This design was run with a modified .lib file in place of the original IHP SG13G2 PDK's. Gate delays, capacitances and power were changed (see the excerpt below), so these are not the results of the original IHP SG13G2. The PDK's .lef, .gds and wire RC files are unchanged.

File: config.mk
export PLATFORM = ihp-sg13g2
export DESIGN_NAME = eq_band_sequencer
export DESIGN_NICKNAME = d
export VERILOG_FILES = /design/src/rtl/eq_pkg.sv /design/src/rtl/eq_gain_mac.sv /design/src/rtl/eq_band_sequencer.sv
export SDC_FILE = /design/constraint.sdc
export NUM_CORES = 1
export LEC_CHECK = 0
export BUFFER_PORTS_ARGS = -buffer_cell sg13g2_buf_4
export CAP_MARGIN = 0
export CORE_AREA = 25 25 338 341
export CTS_CLUSTER_SIZE = 6
export DETAILED_ROUTE_END_ITERATION = 6
export DIE_AREA = 0 0 363 366
export GPL_ROUTABILITY_DRIVEN = 0
export LIB_FILES = /design/modified/sg13g2_stdcell_typ_1p20V_25C.lib
export PLACE_DENSITY = 0.84
export SYNTH_ARGS = -nofsm -noshare
export SYNTH_HDL_FRONTEND = slang
export SYNTH_SLANG_ARGS = --single-unit
File: constraint.sdc
create_clock -name clk -period 13.78 [get_ports clk]
set_input_delay 0.689 -clock clk [delete_from_list [all_inputs] [get_ports clk]]
set_output_delay 0.689 -clock clk [all_outputs]
set_load 0.01 [all_outputs]
File: src/rtl/eq_pkg.sv
// eq_pkg: shared constants and FSM encoding for the equalizer band sequencer.
// Holds the Q2.14 gain constants and the output saturation bounds.

package eq_pkg;

    typedef enum logic [2:0] {
        ST_IDLE,
        ST_START,
        ST_WAIT,
        ST_ACC,
        ST_OUT
    } eq_state_t;

    // Unity gain in Q2.14
    localparam logic [15:0] GAIN_ONE = 16'h4000;

    // Fractional bits of the gain format; the accumulator is shifted by this
    localparam int Q_SHIFT = 14;

    // Output clipping range for a signed 16-bit sample
    localparam int SAT_MAX = 32767;
    localparam int SAT_MIN = -32768;

endpackage

File: src/rtl/eq_gain_mac.sv
// eq_gain_mac: multiplies one band output by its gain, accumulates the
// products over a frame and presents the shifted, saturated result.
// Optional macro EQ_SAT_CNT_EN exposes the saturation flag as sat_o.

import eq_pkg::*;

module eq_gain_mac #(
    parameter int DATA_W = 16,
    parameter int GAIN_W = 16,
    parameter int ACC_W  = 35
) (
    input  logic                     clk,
    input  logic                     rst_n,
    input  logic                     clear_i,
    input  logic                     acc_en_i,
    input  logic signed [DATA_W-1:0] y_i,
    input  logic signed [GAIN_W-1:0] gain_i,
    output logic signed [DATA_W-1:0] result_o
`ifdef EQ_SAT_CNT_EN
    ,
    output logic                     sat_o
`endif
);

    localparam int PROD_W = DATA_W + GAIN_W;

    localparam logic signed [ACC_W-1:0] SAT_HI = ACC_W'(SAT_MAX);
    localparam logic signed [ACC_W-1:0] SAT_LO = ACC_W'(SAT_MIN);

    logic signed [PROD_W-1:0] product;
    logic signed [ACC_W-1:0]  acc_q;
    logic signed [ACC_W-1:0]  acc_d;
    logic signed [ACC_W-1:0]  shifted;
    logic                     satHi;
    logic                     satLo;

    // Full-precision product, sign-extended into the wider accumulator
    always_comb begin
        product = y_i * gain_i;
        acc_d   = acc_q + {{(ACC_W-PROD_W){product[PROD_W-1]}}, product};
    end

    // Accumulator is cleared at frame start and summed once per band
    always_ff @(posedge clk or negedge rst_n) begin
        if (!rst_n) begin
            acc_q <= '0;
        end else if (clear_i) begin
            acc_q <= '0;
        end else if (acc_en_i) begin
            acc_q <= acc_d;
        end
    end

    // Drop the Q2.14 fraction and clip to the signed sample range
    always_comb begin
        shifted = acc_q >>> Q_SHIFT;
        satHi   = shifted > SAT_HI;
        satLo   = shifted < SAT_LO;
        if (satHi) begin
            result_o = DATA_W'(SAT_MAX);
        end else if (satLo) begin
            result_o = DATA_W'(SAT_MIN);
        end else begin
            result_o = shifted[DATA_W-1:0];
        end
    end

`ifdef EQ_SAT_CNT_EN
    assign sat_o = satHi | satLo;
`endif

endmodule

File: src/rtl/eq_band_sequencer.sv
// eq_band_sequencer: runs the FIR band cores one at a time for each sample,
// weights each band output by its gain and emits the saturated sum.
// Optional macro EQ_SAT_CNT_EN enables the saturation event counter.

import eq_pkg::*;

module eq_band_sequencer #(
    parameter int NUM_BAND    = 5,
    parameter int DATA_W      = 16,
    parameter int GAIN_W      = 16,
    parameter int TIMEOUT_CYC = 1024
) (
    input  logic                       clk,
    input  logic                       rst_n,
    input  logic                       s_valid,
    output logic                       s_ready,
    input  logic [DATA_W-1:0]          s_data,
    output logic [DATA_W-1:0]          band_x,
    output logic [NUM_BAND-1:0]        band_start,
    input  logic [NUM_BAND-1:0]        band_done,
    input  logic [NUM_BAND*DATA_W-1:0] band_y,
    input  logic                       gain_we,
    input  logic [2:0]                 gain_addr,
    input  logic [GAIN_W-1:0]          gain_data,
    output logic                       m_valid,
    input  logic                       m_ready,
    output logic [DATA_W-1:0]          m_data,
    output logic [NUM_BAND-1:0]        err_timeout,
    output logic [15:0]                sat_cnt
);

    localparam int KW    = (NUM_BAND > 1) ? $clog2(NUM_BAND) : 1;
    localparam int CW    = $clog2(TIMEOUT_CYC);
    localparam int ACC_W = DATA_W + GAIN_W + $clog2(NUM_BAND);

    eq_state_t                 state_q;
    logic [KW-1:0]             k_q;
    logic [CW-1:0]             cnt_q;
    logic                      s_ready_q;
    logic [DATA_W-1:0]         band_x_q;
    logic [NUM_BAND-1:0]       band_start_q;
    logic                      m_valid_q;
    logic [DATA_W-1:0]         m_data_q;
    logic [NUM_BAND-1:0]       err_q;
    logic signed [DATA_W-1:0]  yCap_q;
    logic signed [GAIN_W-1:0]  pendGain_q   [NUM_BAND];
    logic signed [GAIN_W-1:0]  activeGain_q [NUM_BAND];
    logic signed [DATA_W-1:0]  bandYArr     [NUM_BAND];
    logic signed [DATA_W-1:0]  macResult;
    logic                      macClear;
    logic                      macAccEn;
    logic                      accept;

    assign accept   = (state_q == ST_IDLE) && s_valid && s_ready_q;
    assign macClear = accept;
    assign macAccEn = (state_q == ST_ACC);

    // Unflatten the band outputs so the active band can be picked by index
    always_comb begin
        for (int i = 0; i < NUM_BAND; i++) begin
            bandYArr[i] = band_y[i*DATA_W +: DATA_W];
        end
    end

    // Gain writes land in the pending bank at any time; bad indices are dropped
    always_ff @(posedge clk or negedge rst_n) begin
        if (!rst_n) begin
            for (int i = 0; i < NUM_BAND; i++) begin
                pendGain_q[i] <= GAIN_W'(GAIN_ONE);
            end
        end else if (gain_we && (int'(gain_addr) < NUM_BAND)) begin
            pendGain_q[gain_addr] <= gain_data;
        end
    end

    // Frame sequencer: accept, then start/wait/accumulate each band, then output
    always_ff @(posedge clk or negedge rst_n) begin
        if (!rst_n) begin
            state_q      <= ST_IDLE;
            k_q          <= '0;
            cnt_q        <= '0;
            s_ready_q    <= 1'b0;
            band_x_q     <= '0;
            band_start_q <= '0;
            m_valid_q    <= 1'b0;
            m_data_q     <= '0;
            err_q        <= '0;
            yCap_q       <= '0;
            for (int i = 0; i < NUM_BAND; i++) begin
                activeGain_q[i] <= GAIN_W'(GAIN_ONE);
            end
        end else begin
            case (state_q)
                ST_IDLE: begin
                    if (accept) begin
                        band_x_q     <= s_data;
                        activeGain_q <= pendGain_q;
                        k_q          <= '0;
                        band_start_q <= NUM_BAND'(1);
                        s_ready_q    <= 1'b0;
                        state_q      <= ST_START;
                    end else begin
                        s_ready_q <= 1'b1;
                    end
                end
                ST_START: begin
                    band_start_q <= '0;
                    cnt_q        <= '0;
                    state_q      <= ST_WAIT;
                end
                ST_WAIT: begin
                    if (band_done[k_q]) begin
                        yCap_q  <= bandYArr[k_q];
                        state_q <= ST_ACC;
                    end else if (cnt_q == CW'(TIMEOUT_CYC - 1)) begin
                        err_q[k_q] <= 1'b1;
                        yCap_q     <= '0;
                        state_q    <= ST_ACC;
                    end else begin
                        cnt_q <= cnt_q + 1'b1;
                    end
                end
                ST_ACC: begin
                    if (k_q == KW'(NUM_BAND - 1)) begin
                        state_q <= ST_OUT;
                    end else begin
                        k_q          <= k_q + 1'b1;
                        band_start_q <= NUM_BAND'(1) << (k_q + 1'b1);
                        state_q      <= ST_START;
                    end
                end
                ST_OUT: begin
                    if (!m_valid_q) begin
                        m_data_q  <= macResult;
                        m_valid_q <= 1'b1;
                    end else if (m_ready) begin
                        m_valid_q <= 1'b0;
                        s_ready_q <= 1'b1;
                        state_q   <= ST_IDLE;
                    end
                end
                default: begin
                    state_q <= ST_IDLE;
                end
            endcase
        end
    end

`ifdef EQ_SAT_CNT_EN
    logic        macSat;
    logic [15:0] satCnt_q;

    // Count clipped outputs at the moment they are loaded, sticking at all-ones
    always_ff @(posedge clk or negedge rst_n) begin
        if (!rst_n) begin
            satCnt_q <= '0;
        end else if ((state_q == ST_OUT) && !m_valid_q && macSat && (satCnt_q != 16'hFFFF)) begin
            satCnt_q <= satCnt_q + 1'b1;
        end
    end

    assign sat_cnt = satCnt_q;
`else
    assign sat_cnt = '0;
`endif

    eq_gain_mac #(
        .DATA_W (DATA_W),
        .GAIN_W (GAIN_W),
        .ACC_W  (ACC_W)
    ) u_mac (
        .clk      (clk),
        .rst_n    (rst_n),
        .clear_i  (macClear),
        .acc_en_i (macAccEn),
        .y_i      (yCap_q),
        .gain_i   (activeGain_q[k_q]),
        .result_o (macResult)
`ifdef EQ_SAT_CNT_EN
        ,
        .sat_o    (macSat)
`endif
    );

    assign s_ready     = s_ready_q;
    assign band_x      = band_x_q;
    assign band_start  = band_start_q;
    assign m_valid     = m_valid_q;
    assign m_data      = m_data_q;
    assign err_timeout = err_q;

endmodule

File: ihp-sg13g2_excerpts/config.mk
# Excerpt of ihp-sg13g2/config.mk
# A value set with ?= is a default, which the design's own settings replace.
export DONT_USE_CELLS += \
sg13g2_lgcp_1 \
sg13g2_sighold \
sg13g2_slgcp_1 \
sg13g2_dfrbp_2
export CORE_MARGIN ?= 17.5
export PLACE_DENSITY ?= 0.65
export MIN_ROUTING_LAYER    ?= Metal2
export MAX_ROUTING_LAYER    ?= Metal5
File: ihp-sg13g2_excerpts/tech.lef
# Excerpt of ihp-sg13g2/lef/sg13g2_tech.lef
LAYER Metal1
  TYPE ROUTING ;
  DIRECTION HORIZONTAL ;
  PITCH 0.42 ;
  WIDTH 0.16 ;
END Metal1
LAYER Metal2
  TYPE ROUTING ;
  DIRECTION VERTICAL ;
  PITCH 0.48 ;
  WIDTH 0.20 ;
END Metal2
LAYER Metal3
  TYPE ROUTING ;
  DIRECTION HORIZONTAL ;
  PITCH 0.42 ;
  WIDTH 0.20 ;
END Metal3
LAYER Metal4
  TYPE ROUTING ;
  DIRECTION VERTICAL ;
  PITCH 0.48 ;
  WIDTH 0.20 ;
END Metal4
LAYER Metal5
  TYPE ROUTING ;
  DIRECTION HORIZONTAL ;
  PITCH 0.42 ;
  WIDTH 0.20 ;
END Metal5
# Excerpt of ihp-sg13g2/lef/sg13g2_stdcell.lef
SITE CoreSite
  CLASS CORE ;
  SIZE 0.48 BY 3.78 ;
END CoreSite
File: ihp-sg13g2_excerpts/setRC.tcl
# Excerpt of ihp-sg13g2/setRC.tcl
# Resistance in kohm and capacitance in pF, per um of wire. Final timing uses extracted values instead.
set_layer_rc -layer Metal2 -resistance 2.53519E-03 -capacitance 1.69121E-04
set_layer_rc -layer Metal3 -resistance 1.54329E-03 -capacitance 1.82832E-04
set_layer_rc -layer Metal4 -resistance 6.31424E-04 -capacitance 1.66454E-04
set_layer_rc -layer Metal5 -resistance 6.84051E-04 -capacitance 8.57431E-05
set_wire_rc -signal -resistance 2.07259E-03 -capacitance 1.73072E-04
set_wire_rc -clock -resistance 2.48603E-03 -capacitance 1.44812E-04
File: ihp-sg13g2_excerpts/modified/cells.lib
/* Modified .lib (not the original IHP SG13G2 values) */
/* Excerpt of the modified library that the flow read. It holds, for a selection of cell families,
   the type with the most total area after synthesis of the first run. Some cells of the worst setup
   path after synthesis of the first run are included. Delay tables are given for some arcs of that
   path, cut to the rows and columns near its slews and loads. Where several tables fit an arc's
   edges, the slowest sets its delay; tables that set no delay on this path are left out. The other
   tables are samples, cut to their first index points. Everything else is left out. */
/* /design/modified/sg13g2_stdcell_typ_1p20V_25C.lib (modified) */
library (sg13g2_stdcell_typ_1p20V_25C) {
  delay_model : table_lookup;
  capacitive_load_unit (1,pf);
  leakage_power_unit : "1pW";
  time_unit : "1ns";
  voltage_unit : "1V";
  nom_voltage : 1.2;
  power_lut_template (POWER_7x7ds1) {
    variable_1 : input_transition_time;
    variable_2 : total_output_net_capacitance;
  }
  lu_table_template (TIMING_DELAY_7x7ds1) {
    variable_1 : input_net_transition;
    variable_2 : total_output_net_capacitance;
  }
  power_lut_template (passive_POWER_7x1ds1) {
    variable_1 : input_transition_time;
  }
  cell (sg13g2_a21oi_1) {
    area : 9.072;
    cell_leakage_power : 175.15;
    pin (Y) {
      direction : "output";
      function : "!((A1*A2)+B1)";
    }
    pin (A1) {
      direction : "input";
      capacitance : 0.00316462;
      rise_capacitance : 0.00313522;
      fall_capacitance : 0.00319402;
    }
    pin (A2) {
      direction : "input";
      capacitance : 0.00320196;
      rise_capacitance : 0.00325061;
      fall_capacitance : 0.00315332;
    }
    pin (B1) {
      direction : "input";
      capacitance : 0.0030222;
      rise_capacitance : 0.00309624;
      fall_capacitance : 0.00294818;
    }
  }
  cell (sg13g2_a22oi_1) {
    area : 10.8486;
    pin (Y) {
      direction : "output";
      function : "!((A1*A2)+(B1*B2))";
      timing () {
        related_pin : "A2";
        timing_sense : negative_unate;
        timing_type : combinational;
        when : "(A1 * B1)";
        cell_rise (TIMING_DELAY_7x7ds1) {
          index_1 ("0.0186, 0.0966");
          index_2 ("0.001, 0.0234, 0.039");
          values ( \
            "0.0583218, 0.182561, 0.26756", \
            "0.0868653, 0.214653, 0.300177" \
          );
        }
      }
    }
    pin (A1) {
      direction : "input";
      capacitance : 0.00325879;
      rise_capacitance : 0.0032346;
      fall_capacitance : 0.00328298;
    }
    pin (A2) {
      direction : "input";
      capacitance : 0.00325047;
      rise_capacitance : 0.00330441;
      fall_capacitance : 0.00319655;
    }
    pin (B1) {
      direction : "input";
      capacitance : 0.00318976;
      rise_capacitance : 0.0033338;
      fall_capacitance : 0.00304573;
    }
    pin (B2) {
      direction : "input";
      capacitance : 0.00316616;
      rise_capacitance : 0.00323273;
      fall_capacitance : 0.0030996;
    }
  }
  cell (sg13g2_and2_1) {
    area : 9.072;
    cell_leakage_power : 282.101;
    pin (X) {
      direction : "output";
      function : "(A*B)";
      timing () {
        related_pin : "A";
        timing_sense : positive_unate;
        timing_type : combinational;
        cell_rise (TIMING_DELAY_7x7ds1) {
          index_1 ("0.0186, 0.0966");
          index_2 ("0.001, 0.0234");
          values ( \
            "0.0676235, 0.137784", \
            "0.100457, 0.17161" \
          );
        }
      }
    }
    pin (A) {
      direction : "input";
      capacitance : 0.00274596;
      rise_capacitance : 0.00274792;
      fall_capacitance : 0.002744;
    }
    pin (B) {
      direction : "input";
      capacitance : 0.00273901;
      rise_capacitance : 0.00279666;
      fall_capacitance : 0.00268136;
    }
  }
  cell (sg13g2_buf_1) {
    area : 7.2576;
    cell_leakage_power : 120.246;
    pin (X) {
      direction : "output";
      function : "A";
    }
    pin (A) {
      direction : "input";
      capacitance : 0.00201442;
      rise_capacitance : 0.00204053;
      fall_capacitance : 0.0019883;
    }
  }
  cell (sg13g2_buf_4) {
    area : 14.5152;
    pin (X) {
      direction : "output";
      function : "A";
      timing () {
        related_pin : "A";
        timing_sense : positive_unate;
        timing_type : combinational;
        cell_fall (TIMING_DELAY_7x7ds1) {
          index_1 ("0.0186, 0.0966, 0.174");
          index_2 ("0.001, 0.0936");
          values ( \
            "0.0743091, 0.150709", \
            "0.118816, 0.196415", \
            "0.148185, 0.228267" \
          );
        }
      }
    }
    pin (A) {
      direction : "input";
      capacitance : 0.00329491;
      rise_capacitance : 0.00343469;
      fall_capacitance : 0.00315515;
    }
  }
  cell (sg13g2_dfrbpq_1) {
    area : 48.9888;
    cell_leakage_power : 852.562;
    pin (Q) {
      direction : "output";
      function : "IQ";
      timing () {
        related_pin : "CLK";
        timing_sense : non_unate;
        timing_type : rising_edge;
        cell_rise (TIMING_DELAY_7x7ds1) {
          index_1 ("0.0186, 0.0966");
          index_2 ("0.001, 0.0234");
          values ( \
            "0.142244, 0.201616", \
            "0.176434, 0.236329" \
          );
        }
      }
    }
    pin (CLK) {
      direction : "input";
      capacitance : 0.00296356;
      rise_capacitance : 0.0031772;
      fall_capacitance : 0.0027143;
      internal_power () {
        rise_power (passive_POWER_7x1ds1) {
          index_1 ("0.0186, 0.0966");
          values ( \
            "0.00695948, 0.00671611" \
          );
        }
      }
    }
    pin (D) {
      direction : "input";
      capacitance : 0.00151899;
      rise_capacitance : 0.0015082;
      fall_capacitance : 0.0015298;
    }
    pin (RESET_B) {
      direction : "input";
      capacitance : 0.00544273;
      rise_capacitance : 0.00545335;
      fall_capacitance : 0.00543387;
    }
    ff (IQ,IQN) {
      clear : "RESET_B'";
      clocked_on : "CLK";
      next_state : "D";
    }
  }
  cell (sg13g2_inv_1) {
    area : 5.4432;
    cell_leakage_power : 97.655;
    pin (Y) {
      direction : "output";
      function : "!(A)";
      timing () {
        related_pin : "A";
        timing_sense : negative_unate;
        timing_type : combinational;
        cell_rise (TIMING_DELAY_7x7ds1) {
          index_1 ("0.0186, 0.0966, 0.174");
          index_2 ("0.001, 0.0234, 0.039");
          values ( \
            "0.0201534, 0.083199, 0.125574", \
            "0.0390367, 0.124831, 0.168895", \
            "0.0484701, 0.157809, 0.207012" \
          );
        }
      }
    }
    pin (A) {
      direction : "input";
      capacitance : 0.00212191;
      rise_capacitance : 0.00216021;
      fall_capacitance : 0.00208363;
    }
  }
  cell (sg13g2_mux2_1) {
    area : 18.144;
    cell_leakage_power : 344.875;
    pin (X) {
      direction : "output";
      function : "(!S*A0)+(S*A1)";
      internal_power () {
        related_pin : "S";
        rise_power (POWER_7x7ds1) {
          index_1 ("0.0186, 0.0966, 0.174");
          index_2 ("0.001, 0.0234");
          values ( \
            "0.00998445, 0.0104031", \
            "0.00988397, 0.0102814", \
            "0.00984965, 0.0101692" \
          );
        }
      }
    }
    pin (A0) {
      direction : "input";
      capacitance : 0.00255811;
      rise_capacitance : 0.00259717;
      fall_capacitance : 0.00251903;
    }
    pin (A1) {
      direction : "input";
      capacitance : 0.00265384;
      rise_capacitance : 0.00269275;
      fall_capacitance : 0.00261493;
    }
    pin (S) {
      direction : "input";
      capacitance : 0.00464629;
      rise_capacitance : 0.00468886;
      fall_capacitance : 0.00460371;
    }
  }
  cell (sg13g2_mux2_2) {
    area : 19.9584;
    pin (X) {
      direction : "output";
      function : "(!S*A0)+(S*A1)";
      timing () {
        related_pin : "S";
        timing_sense : negative_unate;
        timing_type : combinational;
        when : "(A0 * !A1)";
        cell_fall (TIMING_DELAY_7x7ds1) {
          index_1 ("0.174, 0.3294");
          index_2 ("0.001, 0.0468");
          values ( \
            "0.145944, 0.199428", \
            "0.166781, 0.220234" \
          );
        }
      }
    }
    pin (A0) {
      direction : "input";
      capacitance : 0.00255031;
      rise_capacitance : 0.00258663;
      fall_capacitance : 0.00251399;
    }
    pin (A1) {
      direction : "input";
      capacitance : 0.00264525;
      rise_capacitance : 0.00268169;
      fall_capacitance : 0.00260881;
    }
    pin (S) {
      direction : "input";
      capacitance : 0.00463881;
      rise_capacitance : 0.00468151;
      fall_capacitance : 0.00459609;
    }
  }
  cell (sg13g2_nand2_1) {
    area : 7.2576;
    cell_leakage_power : 127.556;
    pin (Y) {
      direction : "output";
      function : "!(A*B)";
    }
    pin (A) {
      direction : "input";
      capacitance : 0.00253962;
      rise_capacitance : 0.00257632;
      fall_capacitance : 0.00250291;
    }
    pin (B) {
      direction : "input";
      capacitance : 0.00262075;
      rise_capacitance : 0.00272451;
      fall_capacitance : 0.00251698;
    }
  }
  cell (sg13g2_nand3_1) {
    area : 9.072;
    pin (Y) {
      direction : "output";
      function : "!(A*B*C)";
      timing () {
        related_pin : "A";
        timing_sense : negative_unate;
        timing_type : combinational;
        cell_fall (TIMING_DELAY_7x7ds1) {
          index_1 ("0.0186, 0.0966");
          index_2 ("0.001, 0.0234, 0.039");
          values ( \
            "0.0535941, 0.219896, 0.333433", \
            "0.0846931, 0.264839, 0.379022" \
          );
        }
      }
    }
    pin (A) {
      direction : "input";
      capacitance : 0.0025342;
      rise_capacitance : 0.00256585;
      fall_capacitance : 0.00250254;
    }
    pin (B) {
      direction : "input";
      capacitance : 0.00264835;
      rise_capacitance : 0.00274112;
      fall_capacitance : 0.00255558;
    }
    pin (C) {
      direction : "input";
      capacitance : 0.00262167;
      rise_capacitance : 0.00272822;
      fall_capacitance : 0.00251512;
    }
  }
  cell (sg13g2_nor2_1) {
    area : 7.2576;
    cell_leakage_power : 93.7036;
    pin (Y) {
      direction : "output";
      function : "!(A+B)";
    }
    pin (A) {
      direction : "input";
      capacitance : 0.00258458;
      rise_capacitance : 0.00256035;
      fall_capacitance : 0.0026088;
    }
    pin (B) {
      direction : "input";
      capacitance : 0.0024812;
      rise_capacitance : 0.00254385;
      fall_capacitance : 0.00241854;
    }
  }
  cell (sg13g2_nor4_1) {
    area : 10.8864;
    pin (Y) {
      direction : "output";
      function : "!(A+B+C+D)";
      timing () {
        related_pin : "D";
        timing_sense : negative_unate;
        timing_type : combinational;
        cell_rise (TIMING_DELAY_7x7ds1) {
          index_1 ("0.0186, 0.0966, 0.174");
          index_2 ("0.001, 0.0234");
          values ( \
            "0.064867, 0.310022", \
            "0.0871238, 0.333206", \
            "0.104411, 0.357868" \
          );
        }
      }
    }
    pin (A) {
      direction : "input";
      capacitance : 0.00253874;
      rise_capacitance : 0.00250954;
      fall_capacitance : 0.00256793;
    }
    pin (B) {
      direction : "input";
      capacitance : 0.00255255;
      rise_capacitance : 0.00254479;
      fall_capacitance : 0.0025603;
    }
    pin (C) {
      direction : "input";
      capacitance : 0.00252648;
      rise_capacitance : 0.00253824;
      fall_capacitance : 0.00251471;
    }
    pin (D) {
      direction : "input";
      capacitance : 0.0024077;
      rise_capacitance : 0.00248579;
      fall_capacitance : 0.00232962;
    }
  }
  cell (sg13g2_o21ai_1) {
    area : 9.072;
    cell_leakage_power : 236.817;
    pin (Y) {
      direction : "output";
      function : "!((A1+A2)*B1)";
      timing () {
        related_pin : "A2";
        timing_sense : negative_unate;
        timing_type : combinational;
        cell_fall (TIMING_DELAY_7x7ds1) {
          index_1 ("0.0186, 0.0966, 0.174");
          index_2 ("0.001, 0.0234, 0.039");
          values ( \
            "0.0342105, 0.116296, 0.172138", \
            "0.0544321, 0.146805, 0.203369", \
            "0.065486, 0.171957, 0.231202" \
          );
        }
      }
    }
    pin (A1) {
      direction : "input";
      capacitance : 0.00360756;
      rise_capacitance : 0.00370667;
      fall_capacitance : 0.00350844;
    }
    pin (A2) {
      direction : "input";
      capacitance : 0.00357444;
      rise_capacitance : 0.00377447;
      fall_capacitance : 0.00337442;
    }
    pin (B1) {
      direction : "input";
      capacitance : 0.0034343;
      rise_capacitance : 0.00353059;
      fall_capacitance : 0.00333801;
    }
  }
  cell (sg13g2_or2_1) {
    area : 9.072;
    cell_leakage_power : 240.131;
    pin (X) {
      direction : "output";
      function : "(A+B)";
      timing () {
        related_pin : "B";
        timing_sense : positive_unate;
        timing_type : combinational;
        cell_rise (TIMING_DELAY_7x7ds1) {
          index_1 ("0.0186, 0.0966, 0.174");
          index_2 ("0.001, 0.0234");
          values ( \
            "0.0589755, 0.133132", \
            "0.097592, 0.172536", \
            "0.121806, 0.197703" \
          );
        }
      }
    }
    pin (A) {
      direction : "input";
      capacitance : 0.00244406;
      rise_capacitance : 0.00243471;
      fall_capacitance : 0.00245341;
    }
    pin (B) {
      direction : "input";
      capacitance : 0.00227415;
      rise_capacitance : 0.00232547;
      fall_capacitance : 0.00222282;
    }
  }
  cell (sg13g2_tielo) {
    area : 7.2576;
    cell_leakage_power : 64.7898;
    pin (L_LO) {
      direction : "output";
      function : "0";
    }
  }
  cell (sg13g2_xnor2_1) {
    area : 14.5152;
    cell_leakage_power : 247.354;
    pin (Y) {
      direction : "output";
      function : "!(A^B)";
      timing () {
        related_pin : "B";
        timing_sense : non_unate;
        timing_type : combinational;
        cell_rise (TIMING_DELAY_7x7ds1) {
          index_1 ("0.0966, 0.174");
          index_2 ("0.001, 0.0234");
          values ( \
            "0.0950533, 0.272441", \
            "0.117416, 0.315626" \
          );
        }
      }
      internal_power () {
        related_pin : "B";
        rise_power (POWER_7x7ds1) {
          index_1 ("0.0186, 0.0966");
          index_2 ("0.001, 0.0234, 0.039");
          values ( \
            "0.00509098, 0.00506982, 0.00495432", \
            "0.00487518, 0.00497608, 0.00495156" \
          );
        }
      }
    }
    pin (A) {
      direction : "input";
      capacitance : 0.00410391;
      rise_capacitance : 0.00412814;
      fall_capacitance : 0.00407968;
    }
    pin (B) {
      direction : "input";
      capacitance : 0.00371447;
      rise_capacitance : 0.00373002;
      fall_capacitance : 0.00369892;
    }
  }
}
The following results are with the modified .lib, not the original.
Cells and area after synthesis of the first run, for the excerpt's cell types
Instances and area: dfrbpq_1 (number 271, area of all instances 13276.0 µm²); xnor2_1 (number 407, area of all instances 5907.7 µm²); mux2_1 (number 235, area of all instances 4263.8 µm²); o21ai_1 (number 414, area of all instances 3755.8 µm²); nand2_1 (number 458, area of all instances 3324.0 µm²); a21oi_1 (number 304, area of all instances 2757.9 µm²); buf_1 (number 327, area of all instances 2373.2 µm²); nor2_1 (number 303, area of all instances 2199.1 µm²); nand3_1 (number 113, area of all instances 1025.1 µm²); a22oi_1 (number 87, area of all instances 943.8 µm²); and2_1 (number 83, area of all instances 753.0 µm²); buf_4 (number 47, area of all instances 682.2 µm²); or2_1 (number 69, area of all instances 626.0 µm²); inv_1 (number 110, area of all instances 598.8 µm²); nor4_1 (number 24, area of all instances 261.3 µm²); mux2_2 (number 1, area of all instances 20.0 µm²); tielo (number 1, area of all instances 7.3 µm²); types not in the excerpt (25) (number 811, area of all instances 10739.4 µm²); total (number 4065, area of all instances 53514.3 µm²).

Slew, load and delay along the worst setup path after synthesis of the first run
Ideal clock, no wire load.

Path kind: reg2reg. Clock arrival at the launching flip-flop: 0.0000 ns.

Arcs: dfrbpq_1 (pins CLK->Q, transitions rise->rise, input slew 0.0000 ns, output load 0.0078 pF, cell delay 0.1520 ns, arrival at the output 0.1520 ns); buf_8 (pins A->X, transitions rise->rise, input slew 0.0392 ns, output load 0.0150 pF, cell delay 0.0849 ns, arrival at the output 0.2368 ns); nor2b_2 (pins B_N->Y, transitions rise->rise, input slew 0.0262 ns, output load 0.0078 pF, cell delay 0.0930 ns, arrival at the output 0.3299 ns); buf_8 (pins A->X, transitions rise->rise, input slew 0.0470 ns, output load 0.0209 pF, cell delay 0.0922 ns, arrival at the output 0.4221 ns); buf_16 (pins A->X, transitions rise->rise, input slew 0.0300 ns, output load 0.0317 pF, cell delay 0.0804 ns, arrival at the output 0.5025 ns); nand3_1 (pins C->Y, transitions rise->fall, input slew 0.0267 ns, output load 0.0032 pF, cell delay 0.0889 ns, arrival at the output 0.5914 ns); buf_4 (pins A->X, transitions fall->fall, input slew 0.0654 ns, output load 0.0229 pF, cell delay 0.1193 ns, arrival at the output 0.7107 ns); a21oi_2 (pins A1->Y, transitions fall->rise, input slew 0.0402 ns, output load 0.0077 pF, cell delay 0.0661 ns, arrival at the output 0.7768 ns); xnor2_1 (pins A->Y, transitions rise->rise, input slew 0.0575 ns, output load 0.0075 pF, cell delay 0.1366 ns, arrival at the output 0.9133 ns); xor2_1 (pins B->X, transitions rise->rise, input slew 0.1249 ns, output load 0.0094 pF, cell delay 0.2050 ns, arrival at the output 1.1183 ns); xnor2_1 (pins B->Y, transitions rise->rise, input slew 0.1368 ns, output load 0.0131 pF, cell delay 0.2083 ns, arrival at the output 1.3267 ns); mux2_2 (pins S->X, transitions rise->fall, input slew 0.1889 ns, output load 0.0075 pF, cell delay 0.1555 ns, arrival at the output 1.4822 ns); [27 not listed]; o21ai_1 (pins A1->Y, transitions fall->rise, input slew 0.0478 ns, output load 0.0078 pF, cell delay 0.1089 ns, arrival at the output 4.7598 ns); buf_8 (pins A->X, transitions rise->rise, input slew 0.0997 ns, output load 0.0169 pF, cell delay 0.1202 ns, arrival at the output 4.8800 ns); nand3_1 (pins A->Y, transitions rise->fall, input slew 0.0308 ns, output load 0.0057 pF, cell delay 0.0936 ns, arrival at the output 4.9736 ns); a21oi_1 (pins A2->Y, transitions fall->rise, input slew 0.0890 ns, output load 0.0069 pF, cell delay 0.1102 ns, arrival at the output 5.0838 ns); o21ai_1 (pins A2->Y, transitions rise->fall, input slew 0.0857 ns, output load 0.0090 pF, cell delay 0.0839 ns, arrival at the output 5.1677 ns); a21o_1 (pins A2->X, transitions fall->fall, input slew 0.0648 ns, output load 0.0064 pF, cell delay 0.1280 ns, arrival at the output 5.2957 ns); a22oi_1 (pins A2->Y, transitions fall->rise, input slew 0.0359 ns, output load 0.0049 pF, cell delay 0.0864 ns, arrival at the output 5.3820 ns); or2_1 (pins B->X, transitions rise->rise, input slew 0.0778 ns, output load 0.0078 pF, cell delay 0.1108 ns, arrival at the output 5.4928 ns); buf_8 (pins A->X, transitions rise->rise, input slew 0.0496 ns, output load 0.0107 pF, cell delay 0.0889 ns, arrival at the output 5.5817 ns); mux2_1 (pins S->X, transitions rise->fall, input slew 0.0244 ns, output load 0.0023 pF, cell delay 0.0986 ns, arrival at the output 5.6803 ns); nor4_1 (pins D->Y, transitions fall->rise, input slew 0.0229 ns, output load 0.0038 pF, cell delay 0.0965 ns, arrival at the output 5.7768 ns); o21ai_1 (pins A2->Y, transitions rise->fall, input slew 0.1148 ns, output load 0.0015 pF, cell delay 0.0593 ns, arrival at the output 5.8361 ns).

Arrival: 5.8361 ns. Data required time: 13.6688 ns. Path slack: 7.8327 ns.

The following results are with the modified .lib, not the original.
==> results.py, run 1 <==
metrics = {
    "timing": {
        "slew-limit-headroom_pct": 74.6,
        "finalMaxSlewViolations": 0,
        "drv_fanout": 0,
        "fin_crit_sh_pct": 56.6,
        "setup_viol": 0,
        "hold-worst-slack_ns": 0.248,
        "tns_ns": 0,
        "rsz0062_at_grt": "false",
        "fin_crit_ns": 7.81,
        "hold_viol": 0,
        "worst_pin_slew_ns": 0.638,
        "fmax_mhz": 128,
        "finClkSkew_ns": 0.0219,
    },
    "floorplanning": {
        "num_rows": 83,
        "n_tap_cell": 0,
        "initial_core_util_pct": 54.6,
        "core_area_um2": 98000,
        "die_w_um": 363,
        "io_pins": 185,
        "die_h_um": 366,
        "die-area_um2": 133000,
    },
    "global_route": {
        "grt_pass1_wl_um": 176000,
        "globalRouteTotalUtil_pct": 10.9,
        "globalRouteOverflowTotal": 0,
        "grt_pass1_vias": 26600,
        "grt_antenna_before_repair": 0,
        "grt_max_degree": 9,
    },
    "routing": {
        "via_count": 28000,
        "drt-metal2-wl_um": 57700,
        "wirelength_um": 116000,
        "ant_nets": 0,
        "vias_per_cell": 6.94,
        "wl_per_cell_um": 28.7,
        "wl_metal4_um": 9570,
        "wl_metal3_um": 47600,
        "drtPass1Iterations": 5,
        "drc": 0,
        "drt_iter0_drc": 2028,
    },
    "hold_path": {
        "worstHoldEndpoint": "activeGain_q[67]",
        "min_from": "pendGain_q[67]",
        "hold_path.class": "reg -> reg",
        "hold_depth": 1,
    },
    "setup_path": {
        "critPathLaunchType": "flop",
        "cp_num_buf_inv": 3,
        "r2r_slack_ns": 5.97,
        "criticalPathCategory": "reg -> reg",
        "r2r_cells": 39,
        "max_stage_delay_ns": 0.43,
        "cp_max_fo": 8,
        "cpLargestDelayFamily": "simple AND/OR/NAND/NOR gates",
        "critPathArrivalTime_ns": 8.04,
        "cpMaxStageDelayCell": "nor4_1",
        "required_ns": 14.01,
        "endpoint_kind": "flop",
        "r2r-end": "u_mac.acc_q[32]",
        "r2r-start": "k_q[0]",
    },
    "logic_synthesis": {
        "synth_cells": 4065,
        "syn_area_per_cell_um2": 13.2,
        "syn_area_um2": 53500,
        "ys.flop_type": "dfrbpq_1",
        "ys_ff_latch": 271,
        "post_synth_num_cell_types": 42,
        "synth_warnings": 1,
        "ys_seq_area_share_pct": 24.8,
    },
    "finish": {
        "num_antenna_cells": 0,
        "final_layout_size_suffix_gt1_share_pct": 6.62,
        "syn_to_final_growth_pct": 3.62,
        "final_util_pct": 56.6,
        "stdcell_area_um2": 55500,
        "nNetsFinal": 4157,
        "num-fill-cells": 5321,
    },
    "placement": {
        "port_buffers": 168,
        "hpwl_um": 91000,
        "placedInstanceArea_um2": 52800,
    },
    "cts": {
        "h-tree-depth": 3,
        "cts_tree": "done",
        "cts_setup_buffers": 0,
        "cts_hold_buf": 0,
        "cts_root_buffer": "buf_16",
        "cts_buffers": 55,
        "cts_resized": 0,
        "cts_sinks": 271,
        "clock_latency_ns": 0.35,
        "clk_pin_slew_ns": 0.04,
        "clockBufferDepth": 3,
    },
    "run": {
        "maxCapViolations": 0,
    },
    "run_status": {
        "status": "complete, no violations",
    },
}
## sequential cells by signal, summed over array words and instances (netlist names)
register,flops
u_mac.acc_q,35
k_q,3
cnt_q,10
band_start,5
pendGain_q,80
activeGain_q,80
band_x,16
yCap_q,16
m_valid,1
err_timeout,5
s_ready,1
state_q,3
m_data,16
## Yosys cell counts, drive strengths merged, types with 27 or more instances
library cell  instances  share of area (%)
a21o                109                2.6
mux2                236                8.0
nor4                 27               0.61
nor2b                44               0.76
xnor2               407                 11
xor2                145                3.9
nand3               113                1.9
o21ai               414                7.0
and3                 33               0.78
nor3                 72                1.2
or2                  69                1.2
a21oi               322                5.6
buf                 510                9.2
a22oi                87                1.8
dfrbpq              271                 25
nand4                42               0.85
nand2               466                6.4
a221oi               54                1.5
inv                 111                1.1
nand2b               68                1.2
and2                 83                1.4
nor2                305                4.1
## worst max-delay path by stage
stage | start | slack (ns) | cells past startpoint | to
after floorplan | k_q[0] | 7.83 | 50 | u_mac.acc_q[32]
after global placement | k_q[0] | 6.54 | 39 | u_mac.acc_q[31]
after detailed placement | k_q[0] | 6.23 | 39 | u_mac.acc_q[32]
after CTS | k_q[0] | 6.23 | 39 | u_mac.acc_q[32]
after global routing | k_q[0] | 5.41 | 39 | u_mac.acc_q[32]
final | k_q[0] | 5.97 | 39 | u_mac.acc_q[32]
## layout make-up
| type | instances | area (um2) | area share (%) |
|---|---|---|---|
| multi-input combinational | 3172 | 34700 | 62.5 |
| timing repair buffer | 405 | 4160 | 7.50 |
| inverter | 111 | 606 | 1.09 |
| tie | 16 | 116 | 0.209 |
| sequential | 271 | 13300 | 23.9 |
| clock buffer | 58 | 2610 | 4.70 |
| clock inverter | 1 | 10.9 | 0.0196 |
## routing by layer
| metal | track usage [%] | share of wire, % |
|---|---|---|
| Metal5 | 0.107 | 0.69 |
| Metal4 | 1.08 | 8.3 |
| Metal3 | 16.6 | 41 |
| Metal2 | 27.2 | 50 |
## cell usage in the layout (no fill, tap or decap), types with 8 or more instances in the layout
cell	instances
o21ai_1	414
a21oi_2	18
nor3_1	71
mux2_1	235
buf_4	168
and3_1	30
a22oi_1	87
nand3b_1	12
nand2b_1	68
xor2_1	145
nor2b_1	42
and2_1	83
tielo	16
inv_1	110
buf_16	57
nand4_1	42
nor2_1	303
a21o_1	109
and4_1	16
nand2_1	458
nor4_1	24
or3_1	18
nand3_1	113
xnor2_1	407
nand2_2	8
mux4_1	22
a221oi_1	54
a21oi_1	304
buf_1	237
or2_1	69
dfrbpq_1	271
## logic make-up (layout without fill, tap and decap cells)
kind of cell,Yosys count,in the layout,synth area share (%)
flip-flops,271,271,24.8
other,1,16,0.0136
XOR/XNOR,552,552,15.0
buffers and inverters,621,575,10.4
AO/OA/AOI/OAI,986,986,18.5
AND/OR/NAND/NOR,1376,1376,21.8
multiplexers,258,258,9.57
## through the flow
stage                     setup slack [ns]  instances
after floorplan                       7.83       4080
after global placement                6.54       3975
after detailed placement              6.23       3975
after CTS                             6.23       4034
after global routing                  5.41       4034
final                                 5.97       4034
Power of run 1 is left out: the tool's default activity adds up to more than one toggle a clock period on the data nets, which glitch-free logic cannot reach.
==> run 2: changes to the inputs <==
==> constraint.sdc (replaced) <==
create_clock -name clk -period 8.1 [get_ports clk]
set_input_delay 0.405 -clock clk [delete_from_list [all_inputs] [get_ports clk]]
set_output_delay 0.405 -clock clk [all_outputs]
set_load 0.01 [all_outputs]
The following results are with the modified .lib, not the original.
==> run 2 against run 1 <==
- clock-buffer cell count increased by 1
- flip-flop and latch count unchanged
- final area increased by 0.26%
- routed wire length increased by 1.1%
- cell count increased by 0.32%
- global-route usage increased by 0.11 points
- via count unchanged
- non-clock buffer count increased by 13
- sequential share of layout area decreased by 0.063 points
- first-iteration DRC count increased by 24%
- worst setup slack got worse by 5.4 ns
==> results.py, run 2 (same netlist as run 1, synthesis figures left out) <==
metrics = {
    "routing": {
        "drt-metal2-wl_um": 58900,
        "wl_metal4_um": 9680,
        "wirelength_um": 117000,
        "via_count": 28000,
        "vias_per_cell": 6.92,
        "drc": 0,
        "ant_nets": 0,
        "wl_per_cell_um": 28.9,
        "wl_metal3_um": 47400,
        "drtPass1Iterations": 5,
        "drt_iter0_drc": 2523,
    },
    "finish": {
        "final_layout_size_suffix_gt1_share_pct": 6.75,
        "syn_to_final_growth_pct": 3.89,
        "reg_top3": "activeGain_q x80, pendGain_q x80, u_mac.acc_q x35",
        "final_cell_mix": "nand2_1, o21ai_1, xnor2_1",
        "final_util_pct": 56.7,
        "nNetsFinal": 4170,
        "num_antenna_cells": 0,
        "final_common_cell": "nand2_1",
    },
    "cts": {
        "clk_pin_slew_ns": 0.03,
        "cts_tree": "done",
        "cts_hold_buf": 0,
        "clock_latency_ns": 0.35,
        "h-tree-depth": 3,
        "clockBufferDepth": 3,
        "cts_buffers": 55,
        "cts_root_buffer": "buf_16",
        "cts_sinks": 271,
    },
    "global_route": {
        "grt_pass1_wl_um": 177000,
        "grt_pass1_vias": 26200,
        "grt_antenna_before_repair": 0,
        "globalRouteOverflowTotal": 0,
        "globalRouteTotalUtil_pct": 11.0,
        "grt_max_degree": 9,
    },
    "setup_path": {
        "required_ns": 8.31,
        "cp_max_fo": 8,
        "critPathLaunchType": "flop",
        "max_stage_delay_ns": 0.37,
        "critPathArrivalTime_ns": 7.69,
        "criticalPathCategory": "reg -> reg",
        "cpMaxStageDelayCell": "a221oi_1",
        "cp_common_cell": "o21ai_1",
        "endpoint_kind": "flop",
    },
    "timing": {
        "hold_viol": 0,
        "fin_crit_sh_pct": 92.4,
        "slew-limit-headroom_pct": 68.5,
        "finClkSkew_ns": 0.0252,
        "fmax_mhz": 134,
        "drv_fanout": 0,
        "finalMaxSlewViolations": 0,
        "fin_crit_ns": 7.48,
        "setup_viol": 0,
        "worst_pin_slew_ns": 0.790,
        "setup_slack_ns": 0.620,
    },
    "floorplanning": {
        "num_rows": 83,
        "die-area_um2": 133000,
        "initial_core_util_pct": 54.6,
        "die_w_um": 363,
        "core_area_um2": 98000,
        "die_h_um": 366,
        "io_pins": 185,
        "n_tap_cell": 0,
    },
    "placement": {
        "hpwl_um": 92700,
        "port_buffers": 168,
        "dp_slack_ns": 0.657,
    },
    "run_status": {
        "status": "complete, no violations",
    },
    "run": {
        "maxCapViolations": 0,
    },
    "hold_path": {
        "hold_path.class": "in -> reg",
    },
}
[run 2: cell count changes in the layout (fill, tap and decap cells not counted), sizes merged]
| cell | change |
|---|---|
| inv | -1 |
| buf | +14 |
[run 2: per-stage QoR]
| stage | hold WS, ns | instances | area, um2 | TNS [ns] |
|---|---|---|---|---|
| 2_1_floorplan | 0.239 | 4080 | 53600 | 0 |
| 3_3_place_gp | 0.248 | 3977 | 52900 | 0 |
| 3_5_place_dp | 0.253 | 3977 | 52900 | 0 |
| 4_1_cts | 0.157 | 4036 | 55500 | 0 |
| 5_1_grt | 0.160 | 4047 | 55600 | -0.00292 |
| 6_report | 0.232 | 4047 | 55600 | 0 |
[run 2: timing repair]
item,in CTS,in global routing
setup buffers,0,11
hold endpoints to repair,0,0
setup endpoints to repair,0,5
resized for setup,0,3
[run 2: path summary, 6_finish.rpt]
| path | startpoint | endpoint | slack, ns | depth (start not counted) |
|---|---|---|---|---|
| setup / recovery | k_q[0] | u_mac.acc_q[32] | 0.62 | 40 |
| hold / removal | s_data[0] | band_x[0] | 0.23 | 2 |
| setup reg to reg | k_q[0] | u_mac.acc_q[32] | 0.62 | 40 |
| hold reg to reg | pendGain_q[55] | activeGain_q[55] | 0.25 | 1 |
| max in group asynchronous | rst_n | pendGain_q[65] | 5.83 | 7 |
| min in group asynchronous | rst_n | cnt_q[2] | 0.29 | 1 |
[run 2: layout make-up]
cell class	count	area, um2
Clock buffer	59	2650
Fill cell	5283	42400
Inverter	111	606
Multi-Input combinational cell	3172	34700
Sequential cell	271	13300
Tie cell	16	116
Timing Repair Buffer	418	4260
[run 2: critical path: cells and delay by family (launching register included)]
kind	cells	cell delay, ns
buffers and inverters	4	0.86
and+or+nand+nor	13	2.20
xor gates and xnor gates	6	1.57
AOI/OAI and AO/OA	17	2.52
DFF	1	0.21
[run 2: routing by layer]
metal	vias up	part of all wire (%)	global-route usage, %
Metal5	-	0.85	0.194
Metal1	13800	-	-
Metal2	12800	50	28.0
Metal3	1306	41	16.3
Metal4	78	8.3	0.889
Power of run 2 is left out for the same reason.
